### config.mk
export PLATFORM = asap7
export DESIGN_NAME = data_port_arbiter_flat
export DESIGN_NICKNAME = d
export VERILOG_FILES = /design/src/rtl/data_port_arbiter_pkg.sv /design/src/rtl/data_port_arbiter_if.sv /design/src/rtl/rr_lock_arbiter2.sv /design/src/rtl/data_port_arbiter.sv /design/src/flat_wrapper.sv
export SDC_FILE = /design/constraint.sdc
export NUM_CORES = 1
export LEC_CHECK = 0
export BUFFER_PORTS_ARGS = -buffer_cell BUFx3_ASAP7_75t_R
export CAP_MARGIN = 20
export CORE_UTILIZATION = 50
export CORNER = BC
export CTS_BUF_LIST = BUFx4_ASAP7_75t_R BUFx8_ASAP7_75t_R
export DETAILED_ROUTE_END_ITERATION = 12
export GPL_TIMING_DRIVEN = 0
export HOLD_SLACK_MARGIN = 5.0
export PLACE_DENSITY = 0.83
export SLEW_MARGIN = 20
export SYNTH_ARGS = -nofsm -noshare
export SYNTH_HDL_FRONTEND = slang
export SYNTH_HIERARCHICAL = 1
export SYNTH_MINIMUM_KEEP_SIZE = 0
export SYNTH_SLANG_ARGS = --single-unit
export TNS_END_PERCENT = 50
### constraint.sdc
# times in ps, capacitances in fF
create_clock -name clk -period 280 [get_ports clk]
set_clock_uncertainty 5 [all_clocks]
set_input_delay 14 -clock clk [delete_from_list [all_inputs] [get_ports clk]]
set_output_delay 14 -clock clk [all_outputs]
set_load 0.5 [all_outputs]
### src/rtl/data_port_arbiter_pkg.sv
// +--------------------------------------------------------------------------+
// | data_port_arbiter_pkg : shared encodings and range check for the arbiter |
// | Rev 1.0                                                                  |
// +--------------------------------------------------------------------------+
`default_nettype none

package data_port_arbiter_pkg;

    typedef enum logic [1:0] {
        IDLE   = 2'd0,
        ACCESS = 2'd1,
        RESP   = 2'd2
    } state_t;

    typedef enum logic {
        GNT_CPU = 1'b0,
        GNT_DMA = 1'b1
    } gnt_t;

    localparam int c_MAX_BURST_DEF  = 4;
    localparam int c_MEM_WORDS_DEF  = 1024;
    localparam int c_DISP_BYTES_DEF = 32;

    // Main memory is word addressed and must be aligned; display memory is byte addressed.
    function automatic logic range_err(input logic [31:0] add, input logic mem_type,
                                       input int mem_words, input int disp_bytes);
        if (mem_type)
            return (add >= $unsigned(disp_bytes));
        return (add[1:0] != 2'b00) || ({2'b00, add[31:2]} >= $unsigned(mem_words));
    endfunction

endpackage

`default_nettype wire

### src/rtl/data_port_arbiter_if.sv
// +--------------------------------------------------------------------------+
// | data_port_arbiter_if : requester handshakes plus memory data-port wiring |
// | Rev 1.0                                                                  |
// +--------------------------------------------------------------------------+
`default_nettype none

interface data_port_arbiter_if;
    logic        CpuReq;
    logic        CpuWe;
    logic [31:0] CpuAdd;
    logic [31:0] CpuWData;
    logic        CpuMemType;
    logic        DmaReq;
    logic        DmaWe;
    logic [31:0] DmaAdd;
    logic [31:0] DmaWData;
    logic        DmaMemType;
    logic        DmaLock;
    logic        CpuDone;
    logic        DmaDone;
    logic        CpuErr;
    logic        DmaErr;
    logic [31:0] RData;
    logic [31:0] DataAdd;
    logic [31:0] MemDataContent;
    logic        DataWriteEn;
    logic        DataReadEn;
    logic        MEMTYPE;
    logic [31:0] MemDataOut;

    modport slave (
        input  CpuReq, CpuWe, CpuAdd, CpuWData, CpuMemType,
        input  DmaReq, DmaWe, DmaAdd, DmaWData, DmaMemType, DmaLock,
        input  MemDataOut,
        output CpuDone, DmaDone, CpuErr, DmaErr, RData,
        output DataAdd, MemDataContent, DataWriteEn, DataReadEn, MEMTYPE
    );

    modport master (
        output CpuReq, CpuWe, CpuAdd, CpuWData, CpuMemType,
        output DmaReq, DmaWe, DmaAdd, DmaWData, DmaMemType, DmaLock,
        output MemDataOut,
        input  CpuDone, DmaDone, CpuErr, DmaErr, RData,
        input  DataAdd, MemDataContent, DataWriteEn, DataReadEn, MEMTYPE
    );
endinterface

`default_nettype wire

### src/rtl/rr_lock_arbiter2.sv
// +--------------------------------------------------------------------------+
// | rr_lock_arbiter2 : two-way round-robin winner select with DMA burst lock |
// | Rev 1.0                                                                  |
// +--------------------------------------------------------------------------+
`default_nettype none

module rr_lock_arbiter2
    import data_port_arbiter_pkg::*;
#(
    parameter int MAX_BURST = 4,
    parameter int BW        = 3
) (
    input  wire logic          i_cpu_req,
    input  wire logic          i_dma_req,
    input  wire logic          i_dma_lock,
    input  wire gnt_t          i_last_gnt,
    input  wire logic [BW-1:0] i_burst_cnt,
    output logic               o_valid,
    output gnt_t               o_winner
);

    logic w_lock_win;

    assign w_lock_win = i_dma_lock && i_dma_req && (i_burst_cnt < BW'(MAX_BURST));

    always_comb begin
        o_valid  = i_cpu_req | i_dma_req;
        o_winner = GNT_CPU;
        if (w_lock_win)
            o_winner = GNT_DMA;
        else if (i_cpu_req && i_dma_req)
            o_winner = (i_last_gnt == GNT_DMA) ? GNT_CPU : GNT_DMA;
        else if (i_dma_req)
            o_winner = GNT_DMA;
    end

endmodule

`default_nettype wire

### src/rtl/data_port_arbiter.sv
// +--------------------------------------------------------------------------+
// | data_port_arbiter : shares the unified memory data port, CPU vs DMA      |
// | Rev 1.0                                                                  |
// +--------------------------------------------------------------------------+
`default_nettype none

module data_port_arbiter
    import data_port_arbiter_pkg::*;
#(
    parameter int MEM_WORDS  = c_MEM_WORDS_DEF,
    parameter int DISP_BYTES = c_DISP_BYTES_DEF,
    parameter int MAX_BURST  = c_MAX_BURST_DEF
) (
    input  wire logic          clk,
    input  wire logic          rst_n,
    data_port_arbiter_if.slave bus
);

    localparam int c_BW = $clog2(MAX_BURST + 1);

    state_t          r_state;
    gnt_t            r_last_gnt;
    gnt_t            r_owner;
    logic [c_BW-1:0] r_burst_cnt;
    logic            r_err;
    logic            r_cpu_done, r_dma_done, r_cpu_err, r_dma_err;
    logic [31:0]     r_rdata, r_data_add, r_wdata;
    logic            r_we_en, r_re_en, r_mem_type;

    logic            w_valid;
    gnt_t            w_winner;
    logic            w_we, w_mt, w_err;
    logic [31:0]     w_add, w_wdata;

    rr_lock_arbiter2 #(
        .MAX_BURST (MAX_BURST),
        .BW        (c_BW)
    ) u_arb (
        .i_cpu_req   (bus.CpuReq),
        .i_dma_req   (bus.DmaReq),
        .i_dma_lock  (bus.DmaLock),
        .i_last_gnt  (r_last_gnt),
        .i_burst_cnt (r_burst_cnt),
        .o_valid     (w_valid),
        .o_winner    (w_winner)
    );

    always_comb begin
        w_we    = bus.CpuWe;
        w_add   = bus.CpuAdd;
        w_wdata = bus.CpuWData;
        w_mt    = bus.CpuMemType;
        if (w_winner == GNT_DMA) begin
            w_we    = bus.DmaWe;
            w_add   = bus.DmaAdd;
            w_wdata = bus.DmaWData;
            w_mt    = bus.DmaMemType;
        end
    end

    assign w_err = range_err(w_add, w_mt, MEM_WORDS, DISP_BYTES);

    always_ff @(posedge clk) begin
        if (!rst_n) begin
            r_state     <= IDLE;
            r_last_gnt  <= GNT_DMA;
            r_owner     <= GNT_CPU;
            r_burst_cnt <= '0;
            r_err       <= 1'b0;
            r_cpu_done  <= 1'b0;
            r_dma_done  <= 1'b0;
            r_cpu_err   <= 1'b0;
            r_dma_err   <= 1'b0;
            r_rdata     <= '0;
            r_data_add  <= '0;
            r_wdata     <= '0;
            r_we_en     <= 1'b0;
            r_re_en     <= 1'b0;
            r_mem_type  <= 1'b0;
        end else begin
            case (r_state)
                IDLE: begin
                    if (!bus.DmaLock)
                        r_burst_cnt <= '0;
                    if (w_valid) begin
                        r_owner    <= w_winner;
                        r_last_gnt <= w_winner;
                        r_err      <= w_err;
                        r_data_add <= w_add;
                        r_wdata    <= w_wdata;
                        r_mem_type <= w_mt;
                        r_we_en    <= w_we & ~w_err;
                        r_re_en    <= ~w_we & ~w_err;
                        // Only a DMA win taken with the lock held while the CPU waits counts toward the burst.
                        if (w_winner == GNT_CPU)
                            r_burst_cnt <= '0;
                        else if (bus.DmaLock && bus.CpuReq && (r_burst_cnt < c_BW'(MAX_BURST)))
                            r_burst_cnt <= r_burst_cnt + 1'b1;
                        r_state    <= ACCESS;
                    end
                end
                ACCESS: begin
                    r_rdata    <= r_err ? 32'd0 : bus.MemDataOut;
                    r_we_en    <= 1'b0;
                    r_re_en    <= 1'b0;
                    r_cpu_done <= (r_owner == GNT_CPU);
                    r_dma_done <= (r_owner == GNT_DMA);
                    r_cpu_err  <= (r_owner == GNT_CPU) && r_err;
                    r_dma_err  <= (r_owner == GNT_DMA) && r_err;
                    r_state    <= RESP;
                end
                RESP: begin
                    r_cpu_done <= 1'b0;
                    r_dma_done <= 1'b0;
                    r_cpu_err  <= 1'b0;
                    r_dma_err  <= 1'b0;
                    r_state    <= IDLE;
                end
                default: r_state <= IDLE;
            endcase
        end
    end

    assign bus.CpuDone        = r_cpu_done;
    assign bus.DmaDone        = r_dma_done;
    assign bus.CpuErr         = r_cpu_err;
    assign bus.DmaErr         = r_dma_err;
    assign bus.RData          = r_rdata;
    assign bus.DataAdd        = r_data_add;
    assign bus.MemDataContent = r_wdata;
    assign bus.DataWriteEn    = r_we_en;
    assign bus.DataReadEn     = r_re_en;
    assign bus.MEMTYPE        = r_mem_type;

endmodule

`default_nettype wire

### src/flat_wrapper.sv
// flat-port wrapper written by rule: the top's interface ports become plain ports
module data_port_arbiter_flat import data_port_arbiter_pkg::*;
#(
    parameter int MEM_WORDS  = c_MEM_WORDS_DEF,
    parameter int DISP_BYTES = c_DISP_BYTES_DEF,
    parameter int MAX_BURST  = c_MAX_BURST_DEF
)
  (clk, rst_n, bus_CpuReq, bus_CpuWe, bus_CpuAdd, bus_CpuWData, bus_CpuMemType, bus_DmaReq, bus_DmaWe, bus_DmaAdd, bus_DmaWData, bus_DmaMemType, bus_DmaLock, bus_MemDataOut, bus_CpuDone, bus_DmaDone, bus_CpuErr, bus_DmaErr, bus_RData, bus_DataAdd, bus_MemDataContent, bus_DataWriteEn, bus_DataReadEn, bus_MEMTYPE);
  data_port_arbiter_if bus_i ();
  input  wire logic clk;
  input  wire logic rst_n;
  input wire logic [$bits(bus_i.CpuReq)-1:0] bus_CpuReq;
  input wire logic [$bits(bus_i.CpuWe)-1:0] bus_CpuWe;
  input wire logic [$bits(bus_i.CpuAdd)-1:0] bus_CpuAdd;
  input wire logic [$bits(bus_i.CpuWData)-1:0] bus_CpuWData;
  input wire logic [$bits(bus_i.CpuMemType)-1:0] bus_CpuMemType;
  input wire logic [$bits(bus_i.DmaReq)-1:0] bus_DmaReq;
  input wire logic [$bits(bus_i.DmaWe)-1:0] bus_DmaWe;
  input wire logic [$bits(bus_i.DmaAdd)-1:0] bus_DmaAdd;
  input wire logic [$bits(bus_i.DmaWData)-1:0] bus_DmaWData;
  input wire logic [$bits(bus_i.DmaMemType)-1:0] bus_DmaMemType;
  input wire logic [$bits(bus_i.DmaLock)-1:0] bus_DmaLock;
  input wire logic [$bits(bus_i.MemDataOut)-1:0] bus_MemDataOut;
  output wire logic [$bits(bus_i.CpuDone)-1:0] bus_CpuDone;
  output wire logic [$bits(bus_i.DmaDone)-1:0] bus_DmaDone;
  output wire logic [$bits(bus_i.CpuErr)-1:0] bus_CpuErr;
  output wire logic [$bits(bus_i.DmaErr)-1:0] bus_DmaErr;
  output wire logic [$bits(bus_i.RData)-1:0] bus_RData;
  output wire logic [$bits(bus_i.DataAdd)-1:0] bus_DataAdd;
  output wire logic [$bits(bus_i.MemDataContent)-1:0] bus_MemDataContent;
  output wire logic [$bits(bus_i.DataWriteEn)-1:0] bus_DataWriteEn;
  output wire logic [$bits(bus_i.DataReadEn)-1:0] bus_DataReadEn;
  output wire logic [$bits(bus_i.MEMTYPE)-1:0] bus_MEMTYPE;
  assign bus_i.CpuReq = bus_CpuReq;
  assign bus_i.CpuWe = bus_CpuWe;
  assign bus_i.CpuAdd = bus_CpuAdd;
  assign bus_i.CpuWData = bus_CpuWData;
  assign bus_i.CpuMemType = bus_CpuMemType;
  assign bus_i.DmaReq = bus_DmaReq;
  assign bus_i.DmaWe = bus_DmaWe;
  assign bus_i.DmaAdd = bus_DmaAdd;
  assign bus_i.DmaWData = bus_DmaWData;
  assign bus_i.DmaMemType = bus_DmaMemType;
  assign bus_i.DmaLock = bus_DmaLock;
  assign bus_i.MemDataOut = bus_MemDataOut;
  assign bus_CpuDone = bus_i.CpuDone;
  assign bus_DmaDone = bus_i.DmaDone;
  assign bus_CpuErr = bus_i.CpuErr;
  assign bus_DmaErr = bus_i.DmaErr;
  assign bus_RData = bus_i.RData;
  assign bus_DataAdd = bus_i.DataAdd;
  assign bus_MemDataContent = bus_i.MemDataContent;
  assign bus_DataWriteEn = bus_i.DataWriteEn;
  assign bus_DataReadEn = bus_i.DataReadEn;
  assign bus_MEMTYPE = bus_i.MEMTYPE;
  data_port_arbiter #(.MEM_WORDS(MEM_WORDS), .DISP_BYTES(DISP_BYTES), .MAX_BURST(MAX_BURST)) u_core (.clk(clk), .rst_n(rst_n), .bus(bus_i));
endmodule
==> flow_summary.yaml, run 1 <==
logic_synthesis:
  synth.distinct_cells: 31
  synthAdderAreaFrac: 0
  yosys_warnings: 34
  syn_area_um2: 78.2
  netlist_instances: 646
  synth-simple-area-share: 0.212
  synth_xor_area_frac: 0.00410
  ys_ff_latch: 111
  synth_comb_area_leader: "compound AO/OA/AOI/OAI gates"
  synth_nets: 815
  synth_compound_area_frac: 0.257
  avgSynthCellArea_um2: 0.121
  postSynth.asyncResetShare: 0
  ys.flop_type: "DFFHQNx1"
  seq_area_frac_synth: 0.414
floorplanning:
  die_w_um: 14.5
  core_area_um2: 155
  die_area_um2: 210
  io_pins: 272
  die_h_um: 14.5
  initial_utilization: 0.505
  rows: 46
drt:
  m2_length_um: 893
  ant_nets: 0
  via_count: 9150
  drt_iter0_drc: 152
  wire_per_inst_um: 2.31
  firstDrtPassIters: 4
  via_per_inst: 6.73
  m4_wirelength_um: 390
  route.m3.wl_um: 1560
  postRouteWirelength_um: 3130
  drc_errors: 0
sta:
  fin_tns_setup_ps: 0
  setup_ws_ps: 9.26
  hold_viol: 0
  rsz0062_at_grt: "false"
  fmax_ghz: 3.69
  post-route-period-util: 0.967
  final.min_clock_period_ps: 271
  tightest_slew_ps: 50.4
  finalSetupViolations: 0
  report.final.slew_viol_count: 0
  slew_headroom: 0.843
cts:
  ctsHtreeMaxLevel: 3
  cts_num_sinks: 111
  postCtsSetupBuffers: 0
  cts_tree: "built"
  clockBufferDepth: 2
  path_clk_slew_ps: 26
  clk_latency_ps: 51
  numCtsBuffers: 9
  cts_root_buf: "BUFx4"
global_route:
  grt_max_degree: 19
  grt.overflow.total: 0
  grt_pass1_wl_um: 3930
  grt_usage: 0.148
  first_global_vias: 8013
pwr:
  power.switching_mw: 0.477
  swShare: 0.292
  ir_drop_mv: 4.85
  p_leak_nw: 86.3
  intPower_mw: 1.16
  clockPowerShare: 0.201
  power_density_mw_per_mm2: 12500
  combPwrFrac: 0.374
  seqPwrFrac: 0.424
outcome:
  outcome: "complete, no violations"
critical_path:
  worstSetupPathType: "flip-flop to flip-flop"
  cp_data_arrival_time_ps: 310
  reg2reg_from: "u_core/r_burst_cnt[2]$_SDFFE_PN0P_"
  end_kind: "flip-flop"
  r2r_slack_ps: 9
  timing.rr.end: "u_core/bus.DataReadEn$_SDFFE_PN0P_"
  rr_worst_depth: 12
  start_kind: "flip-flop"
  startpoint: "u_core/r_burst_cnt[2]$_SDFFE_PN0P_"
  crit_path_end: "u_core/bus.DataReadEn$_SDFFE_PN0P_"
  critical_path_required_ps: 319
  critPathMaxFanout: 10
hold_path:
  hp-class: "input pin to flip-flop"
  hp-start: "bus_MemDataOut[6]"
layout:
  antennaDiodeCount: 0
  area_growth_pct: 67.7
  nets: 1431
  final_cell_mix: "BUFx2 (380), BUFx3 (272), INVx1 (116)"
  final_common_cell: "BUFx2"
  drive_gt1_frac: 0.699
  fin_util: 0.847
  fin_cells: 1359
  fillCellCount: 514
placed_design:
  post-place-cells: 1008
  numPortBuffers: 270
  pre_cts_slack_ps: 31.3
  globalplace.congestion: 0.561
  post-dp-hpwl_um: 1710
job:
  maxCapViolCount: 0
## per-stage QoR
step	area (um^2)	power, mW	hold WS, ps
2_1_floorplan	78.2	0.995	11.6
3_3_place_gp	105	1.18	22.5
3_5_place_dp	105	1.18	22.7
4_1_cts	122	1.55	-11.8
5_1_grt	131	1.66	5.43
6_report	131	1.63	7.79
## cells in the mapped netlist (3+ instances only)
library cell    n  area [um^2]
OAI21x1         4        0.467
AND2x2         71         6.21
AOI21x1         3        0.350
BUFx2          45         3.28
AO21x1         66         5.77
INVx1         116         5.07
DFFHQNx1      111         32.4
NOR2x1          4        0.350
AND4x1          3        0.306
OR3x1           4        0.350
OR5x1          10         1.17
OR2x2          66         5.77
OA211x2        66         7.70
AND3x1          9        0.787
AO32x1         33         3.85
AOI211x1        4        0.700
OA21x2          5        0.510
NAND2x1         9        0.787
## routing by layer
metal,vias to the layer above,global-route usage,share of wire
M1,3391,-,-
M2,4577,0.289,0.28
M3,944,0.310,0.50
M4,238,0.0466,0.12
M5,0,0.0730,0.093
M6,0,0,0
M7,-,0,0
## critical path: stages (launching register included)
cell	delay, ps
DFFHQNx1	49
INVx1	15
OA211x2	25
NOR2x2	7
BUFx3	18
BUFx6f	19
AND2x2	17
AOI21x1	12
AND5x2	31
AND4x1	23
BUFx2	14
AO21x2	14
BUFx2	12
## power by group through the flow
| stage | registers, mW | clock network (mW) | logic (mW) |
|---|---|---|---|
| 3_3_place_gp | 0.713 | 0 | 0.468 |
| 4_1_cts | 0.690 | 0.319 | 0.542 |
| 3_5_place_dp | 0.713 | 0 | 0.470 |
| 5_1_grt | 0.695 | 0.339 | 0.630 |
| 6_report | 0.693 | 0.329 | 0.612 |
| 2_1_floorplan | 0.712 | 0 | 0.284 |
## state kept, by name (all words and copies together), names as in the netlist
signal / count
u_core/bus.DmaDone: 1
u_core/bus.MEMTYPE: 1
u_core/bus.DmaErr: 1
u_core/bus.MemDataContent: 32
u_core/bus.CpuErr: 1
u_core/r_owner: 1
u_core/bus.DataReadEn: 1
u_core/r_burst_cnt: 3
u_core/r_state: 2
u_core/bus.CpuDone: 1
u_core/bus.RData: 32
u_core/bus.DataAdd: 32
u_core/bus.DataWriteEn: 1
u_core/r_last_gnt: 1
u_core/r_err: 1
## repair_timing
action / 4_1_cts / 5_1_grt
gates resized for setup: 0 / 0
hold buffers: 208 / 127
endpoints found under the hold margin: 103 / 63
setup endpoints to repair: 0 / 0
## how the worst min path moves through the flow
stage | endpoint | slack [ps] | cells past startpoint
final | u_core/bus.RData[6]$_SDFFE_PN0P_ | 8 | 5
after global routing | u_core/bus.RData[6]$_SDFFE_PN0P_ | 5 | 5
after CTS | u_core/bus.MemDataContent[19]$_SDFFE_PN0P_ | -12 | 3
after detailed placement | u_core/bus.RData[17]$_SDFFE_PN0P_ | 23 | 2
after global placement | u_core/bus.RData[20]$_SDFFE_PN0P_ | 22 | 2
after floorplan | u_core/bus.RData[0]$_SDFFE_PN0P_ | 12 | 1
## cells by family after synthesis
| kind of cell | count (synthesis) |
|---|---|
| AOI/OAI and AO/OA | 186 |
| xor gates and xnor gates | 2 |
| buffers and inverters | 166 |
| DFF | 111 |
| and+or+nand+nor | 181 |
## final cells by class
class	count	area, um^2	share of cell area
clock buffers	11	1.12	0.00856
flip-flops and latches	111	32.4	0.247
plain buffers	49	3.75	0.0286
well taps	92	2.68	0.0205
repair buffers	605	48.0	0.366
inverters	117	5.13	0.0391
clock inverters	5	1.09	0.00834
multi-input cells	369	37.0	0.282
(Power assumes the default switching activity.)
==> run 2, diff against run 1 <==
--- a/config.mk
+++ b/config.mk
@@ -13,6 +13,7 @@
 export DETAILED_ROUTE_END_ITERATION = 12
 export GPL_TIMING_DRIVEN = 0
 export HOLD_SLACK_MARGIN = 5.0
+export MAX_ROUTING_LAYER = M5
 export PLACE_DENSITY = 0.83
 export SLEW_MARGIN = 20
 export SYNTH_ARGS = -nofsm -noshare
==> flow_summary.yaml, run 2 (synthesis results as in run 1) <==
drt:
  via_count: 9123
  drc_errors: 0
  ant_nets: 0
  via_per_inst: 6.71
  postRouteWirelength_um: 3150
  firstDrtPassIters: 4
  drt_iter0_drc: 157
  wire_per_inst_um: 2.32
critical_path:
  cp_slowest_cell: "DFFHQNx1"
  rr_worst_depth: 12
  cp.depth: 12
  timing.rr.end: "u_core/bus.DataReadEn$_SDFFE_PN0P_"
  reg2reg_from: "u_core/r_burst_cnt[2]$_SDFFE_PN0P_"
  crit_chain: "INVx1 -> OA211x2 -> NOR2x2 -> BUFx3 -> BUFx6f -> AND2x2 -> AOI21x1 -> AND5x2 -> AND4x1 -> BUFx2 -> AO21x2 -> BUFx2"
  cpPeakStageDelay_ps: 49
  r2r_slack_ps: 10
  cp_num_buf_inv: 5
  critPathMaxFanout: 10
  end_kind: "flip-flop"
  cp_top_family: "simple AND/OR/NAND/NOR gates"
  worstSetupPathType: "flip-flop to flip-flop"
  crit_path_end: "u_core/bus.DataReadEn$_SDFFE_PN0P_"
  crit_top_cell: "BUFx2"
  cp_data_arrival_time_ps: 309
  startpoint: "u_core/r_burst_cnt[2]$_SDFFE_PN0P_"
  critical_path_required_ps: 320
  start_kind: "flip-flop"
sta:
  whs_ps: 7.13
  post-route-period-util: 0.963
  report.final.slew_viol_count: 0
  hold_viol: 0
  fin_tns_setup_ps: 0
  slew_headroom: 0.843
  rsz0062_at_grt: "false"
  final.min_clock_period_ps: 270
  tightest_slew_ps: 50.3
  fmax_ghz: 3.71
  finalSetupViolations: 0
global_route:
  grt.overflow.total: 0
  gr-usage-m4: 0.0402
  use_m3: 0.307
  grt_max_degree: 19
  grt_pass1_wl_um: 3930
  grt_usage: 0.192
  grt-busiest-layer: "M3"
  first_global_vias: 7990
  m2_usage: 0.298
pwr:
  combPwrFrac: 0.375
  power_density_mw_per_mm2: 12500
  p_leak_nw: 86.3
  swShare: 0.292
  clockPowerShare: 0.200
  power.switching_mw: 0.477
  intPower_mw: 1.16
  ir_drop_mv: 4.78
  seqPwrFrac: 0.424
cts:
  cts_root_buf: "BUFx4"
  cts_num_sinks: 111
  clockBufferDepth: 2
  cts_tree: "built"
  path_clk_slew_ps: 29
  numCtsBuffers: 9
  ctsHtreeMaxLevel: 3
  clk_latency_ps: 51
floorplanning:
  initial_utilization: 0.505
  rows: 46
  die_area_um2: 210
  die_h_um: 14.5
  die_w_um: 14.5
  core_area_um2: 155
  io_pins: 272
layout:
  area_growth_pct: 67.7
  final_common_cell: "BUFx2"
  nets: 1431
  final_cell_mix: "BUFx2 (380), BUFx3 (272), INVx1 (116)"
  drive_gt1_frac: 0.699
  fillCellCount: 519
  antennaDiodeCount: 0
placed_design:
  globalplace.congestion: 0.601
  post-dp-hpwl_um: 1710
  numPortBuffers: 270
job:
  maxCapViolCount: 0
outcome:
  outcome: "complete, no violations"
hold_path:
  hp-class: "input pin to flip-flop"
## run 2: power groups by stage
| stage | logic (mW) | registers, mW | clock network [mW] |
|---|---|---|---|
| 4_1_cts | 0.542 | 0.690 | 0.319 |
| 2_1_floorplan | 0.284 | 0.712 | 0 |
| 5_1_grt | 0.630 | 0.695 | 0.339 |
| 3_5_place_dp | 0.470 | 0.713 | 0 |
| 3_3_place_gp | 0.468 | 0.713 | 0 |
| 6_report | 0.613 | 0.693 | 0.327 |
## run 2: worst min path at each step
stage	startpoint	endpoint	depth (start not counted)
finish	bus_MemDataOut[31]	u_core/bus.RData[31]$_SDFFE_PN0P_	5
global route	bus_MemDataOut[6]	u_core/bus.RData[6]$_SDFFE_PN0P_	5
CTS	bus_CpuWData[19]	u_core/bus.MemDataContent[19]$_SDFFE_PN0P_	3
detailed placement	bus_MemDataOut[17]	u_core/bus.RData[17]$_SDFFE_PN0P_	2
global placement	bus_MemDataOut[20]	u_core/bus.RData[20]$_SDFFE_PN0P_	2
floorplan	bus_MemDataOut[0]	u_core/bus.RData[0]$_SDFFE_PN0P_	1
## run 2: layout make-up
cell class	instances	area [um^2]	share of cell area
timing repair buffer	605	48.0	0.366
multi-input combinational	369	37.0	0.282
sequential	111	32.4	0.247
inverter	117	5.13	0.0391
buffer	49	3.75	0.0286
tap	92	2.68	0.0205
clock buffer	11	1.12	0.00856
clock inverter	5	1.09	0.00834
## run 2: metal layers
metal  share of wire  wire length [um]
M7                 0                 0
M2              0.29               924
M5             0.081               256
M3              0.51              1610
M6                 0                 0
M4              0.12               364
## run 2: worst reg2reg max path, stage by stage (launching register included)
cell	delay, ps
DFFHQNx1	49
INVx1	15
OA211x2	25
NOR2x2	7
BUFx3	18
BUFx6f	20
AND2x2	18
AOI21x1	12
AND5x2	32
AND4x1	24
BUFx2	14
AO21x2	14
BUFx2	12
## run 2: what timing repair did
item	4_1_cts	5_1_grt
gates resized for setup	0	0
endpoints found under the setup margin	0	0
hold endpoints to repair	103	63
hold buffers	208	127
setup buffers	0	0
## run 2: metrics by stage
stage | power (mW) | util | cell area, um^2 | setup slack [ps] | cells
2_1_floorplan | 0.995 | - | 78.2 | 48.3 | 646
3_3_place_gp | 1.18 | 0.675 | 105 | 32.6 | 1008
3_5_place_dp | 1.18 | 0.675 | 105 | 31.2 | 1008
4_1_cts | 1.55 | 0.787 | 122 | 13.5 | 1232
5_1_grt | 1.66 | 0.847 | 131 | 5.44 | 1359
6_report | 1.63 | 0.847 | 131 | 10.3 | 1359
==> run 3, diff against run 2 <==
--- a/config.mk
+++ b/config.mk
@@ -5,16 +5,17 @@
 export SDC_FILE = /design/constraint.sdc
 export NUM_CORES = 1
 export LEC_CHECK = 0
+export ABC_AREA = 1
 export BUFFER_PORTS_ARGS = -buffer_cell BUFx3_ASAP7_75t_R
 export CAP_MARGIN = 20
-export CORE_UTILIZATION = 50
+export CORE_UTILIZATION = 51
 export CORNER = BC
 export CTS_BUF_LIST = BUFx4_ASAP7_75t_R BUFx8_ASAP7_75t_R
 export DETAILED_ROUTE_END_ITERATION = 12
 export GPL_TIMING_DRIVEN = 0
 export HOLD_SLACK_MARGIN = 5.0
 export MAX_ROUTING_LAYER = M5
-export PLACE_DENSITY = 0.83
+export PLACE_DENSITY = 0.84
 export SLEW_MARGIN = 20
 export SYNTH_ARGS = -nofsm -noshare
 export SYNTH_HDL_FRONTEND = slang
==> flow_summary.yaml, run 3 <==
cts:
  cts_root_buf: "BUFx4"
  numCtsBuffers: 9
  cts_num_sinks: 111
  ctsHtreeMaxLevel: 3
  clk_latency_ps: 51
  cts_resized: 0
  path_clk_slew_ps: 25
  cts-hold-fix-buffers: 213
  cts_tree: "built"
  clockBufferDepth: 2
  postCtsSetupBuffers: 0
drt:
  m2_length_um: 833
  via_per_inst: 6.35
  via_count: 8848
  m4_wirelength_um: 333
  postRouteWirelength_um: 2820
  ant_nets: 0
  drc_errors: 0
  route.m3.wl_um: 1440
  firstDrtPassIters: 4
  wire_per_inst_um: 2.02
  drt_iter0_drc: 159
placed_design:
  post-place-cells: 1036
  globalplace.congestion: 0.604
  numPortBuffers: 270
  post-dp-hpwl_um: 1590
  place_area_um2: 108
  pre_cts_slack_ps: 38.1
logic_synthesis:
  synth_nets: 843
  synth_compound_area_frac: 0.304
  netlist_instances: 674
  syn_area_um2: 81.5
  synth_top_cell_area_share: 0.397
  yosysMostFrequentCell: "INVx1"
  synth_comb_area_leader: "compound AO/OA/AOI/OAI gates"
  seq_area_frac_synth: 0.397
  synth-simple-area-share: 0.168
  avgSynthCellArea_um2: 0.121
  synthTopCellsByArea: "DFFHQNx1 (40%), OA21x2 (9.3%), AO21x1 (7.6%)"
  yosys_warnings: 34
  synth_top_cell_by_area: "DFFHQNx1"
  ys.flop_type: "DFFHQNx1"
  synth.distinct_cells: 30
  postSynth.asyncResetShare: 0
  synthAdderAreaFrac: 0
  synth_xor_area_frac: 0.00393
  ys_ff_latch: 111
  synthTopCellsByCount: "INVx1 (132), DFFHQNx1 (111), OA21x2 (74), AO21x1 (71), AND2x2 (56)"
critical_path:
  cp.depth: 13
  cp_num_buf_inv: 9
  cp_slowest_cell: "DFFHQNx1"
  cpPeakStageDelay_ps: 48
  cp_data_arrival_time_ps: 316
  rr_worst_depth: 13
  crit_top_cell: "BUFx2"
  critical_path_required_ps: 319
  crit_chain: "INVx1 -> INVx1 -> NAND2x1 -> AOI21x1 -> BUFx12f -> INVx5 -> BUFx12f -> BUFx3 -> BUFx2 -> AO21x1 -> BUFx2 -> OA21x2 -> BUFx2"
  worstSetupPathType: "flip-flop to flip-flop"
  reg2reg_from: "u_core/r_burst_cnt[2]$_SDFFE_PN0P_"
  cp_top_family: "buffers and inverters"
  start_kind: "flip-flop"
  startpoint: "u_core/r_burst_cnt[2]$_SDFFE_PN0P_"
  end_kind: "flip-flop"
  critPathMaxFanout: 10
job:
  maxCapViolCount: 0
hold_path:
  hp-start: "bus_DmaAdd[7]"
  hold-path-cell-count: 6
  hp-class: "input pin to flip-flop"
floorplanning:
  io_pins: 272
  initial_utilization: 0.522
  core_area_um2: 156
  die_h_um: 14.6
  die_area_um2: 214
  rows: 46
  die_w_um: 14.6
global_route:
  first_global_vias: 7643
  grt_usage: 0.172
  grt_pass1_wl_um: 3620
  grt_max_degree: 19
  grt.overflow.total: 0
layout:
  design_area_um2: 134
  fin_cells: 1394
  nets: 1466
  fillCellCount: 560
  final_common_cell: "BUFx2"
  final_cell_mix: "BUFx2 (375), BUFx3 (276), INVx1 (132)"
  antennaDiodeCount: 0
  area_growth_pct: 64.8
  drive_gt1_frac: 0.636
pwr:
  ir_drop_mv: 4.32
  power_density_mw_per_mm2: 12300
  p_leak_nw: 85.9
sta:
  hold_viol: 0
  setup_ws_ps: 2.83
  slew_headroom: 0.835
  fmax_ghz: 3.61
  report.final.slew_viol_count: 0
  tightest_slew_ps: 52.9
  finalSetupViolations: 0
  whs_ps: 5.24
  post-route-period-util: 0.990
  final.min_clock_period_ps: 277
outcome:
  outcome: "complete, no violations"
## run 3: cell types whose count changed after synthesis, sizes merged, moves of 4 or more
cell,change
AOI21,+49
NOR2,+15
OA211,-65
AND2,-9
OR2,-60
INV,+16
AOI211,-4
OR5,-10
AO21,+5
OR3,-4
NAND2,+31
OA21,+69
## run 3: cell type report
class | count | area [um^2] | share of cell area
buffer | 46 | 4.49 | 0.0334
clock buffer | 10 | 1.09 | 0.00814
clock inverter | 6 | 0.539 | 0.00401
inverter | 133 | 5.88 | 0.0437
multi-input combinational | 384 | 38.8 | 0.289
sequential | 111 | 32.4 | 0.241
tap | 92 | 2.68 | 0.0200
timing repair buffer | 612 | 48.6 | 0.361
## run 3: stage by stage
stage | setup TNS [ps] | power, mW | util
after floorplan | 0 | 1.02 | -
after global placement | 0 | 1.20 | 0.690
after detailed placement | 0 | 1.20 | 0.690
after CTS | 0 | 1.58 | 0.800
after global routing | -0.00447 | 1.69 | 0.860
final | 0 | 1.66 | 0.860
## run 3: final timing paths
path,end,slack (ps)
max,u_core/bus.MemDataContent[5]$_SDFFE_PN0P_,3
min,u_core/bus.DataAdd[7]$_SDFFE_PN0P_,5
max reg2reg,u_core/bus.MemDataContent[5]$_SDFFE_PN0P_,3
min reg2reg,u_core/bus.DataAdd[28]$_SDFFE_PN0P_,32
## run 3: worst reg2reg max path, stage by stage, from the launching register on
cell and delay, ps:
DFFHQNx1 48, INVx1 15, INVx1 9, NAND2x1 10, AOI21x1 14, BUFx12f 19
INVx5 17, BUFx12f 22, BUFx3 23, BUFx2 30, AO21x1 18, BUFx2 14
OA21x2 15, BUFx2 13
## run 3: cell families after synthesis
family	count (synthesis)
compound gates	239
simple gates	143
flops	111
xor+xnor	2
buf+inv	179
## run 3: routing by layer
metal,vias to the layer above,global-route usage,part of all wire
M7,-,-,0
M6,0,-,0
M5,0,0.0599,0.076
M4,215,0.0596,0.12
M3,745,0.265,0.51
M2,4468,0.261,0.30
M1,3420,-,-
## run 3: where the power goes
group	internal, mW	switching, mW	total, mW
clock network	0.109	0.215	0.324
registers	0.671	0.0291	0.700
logic	0.374	0.259	0.633
total	1.15	0.503	1.66
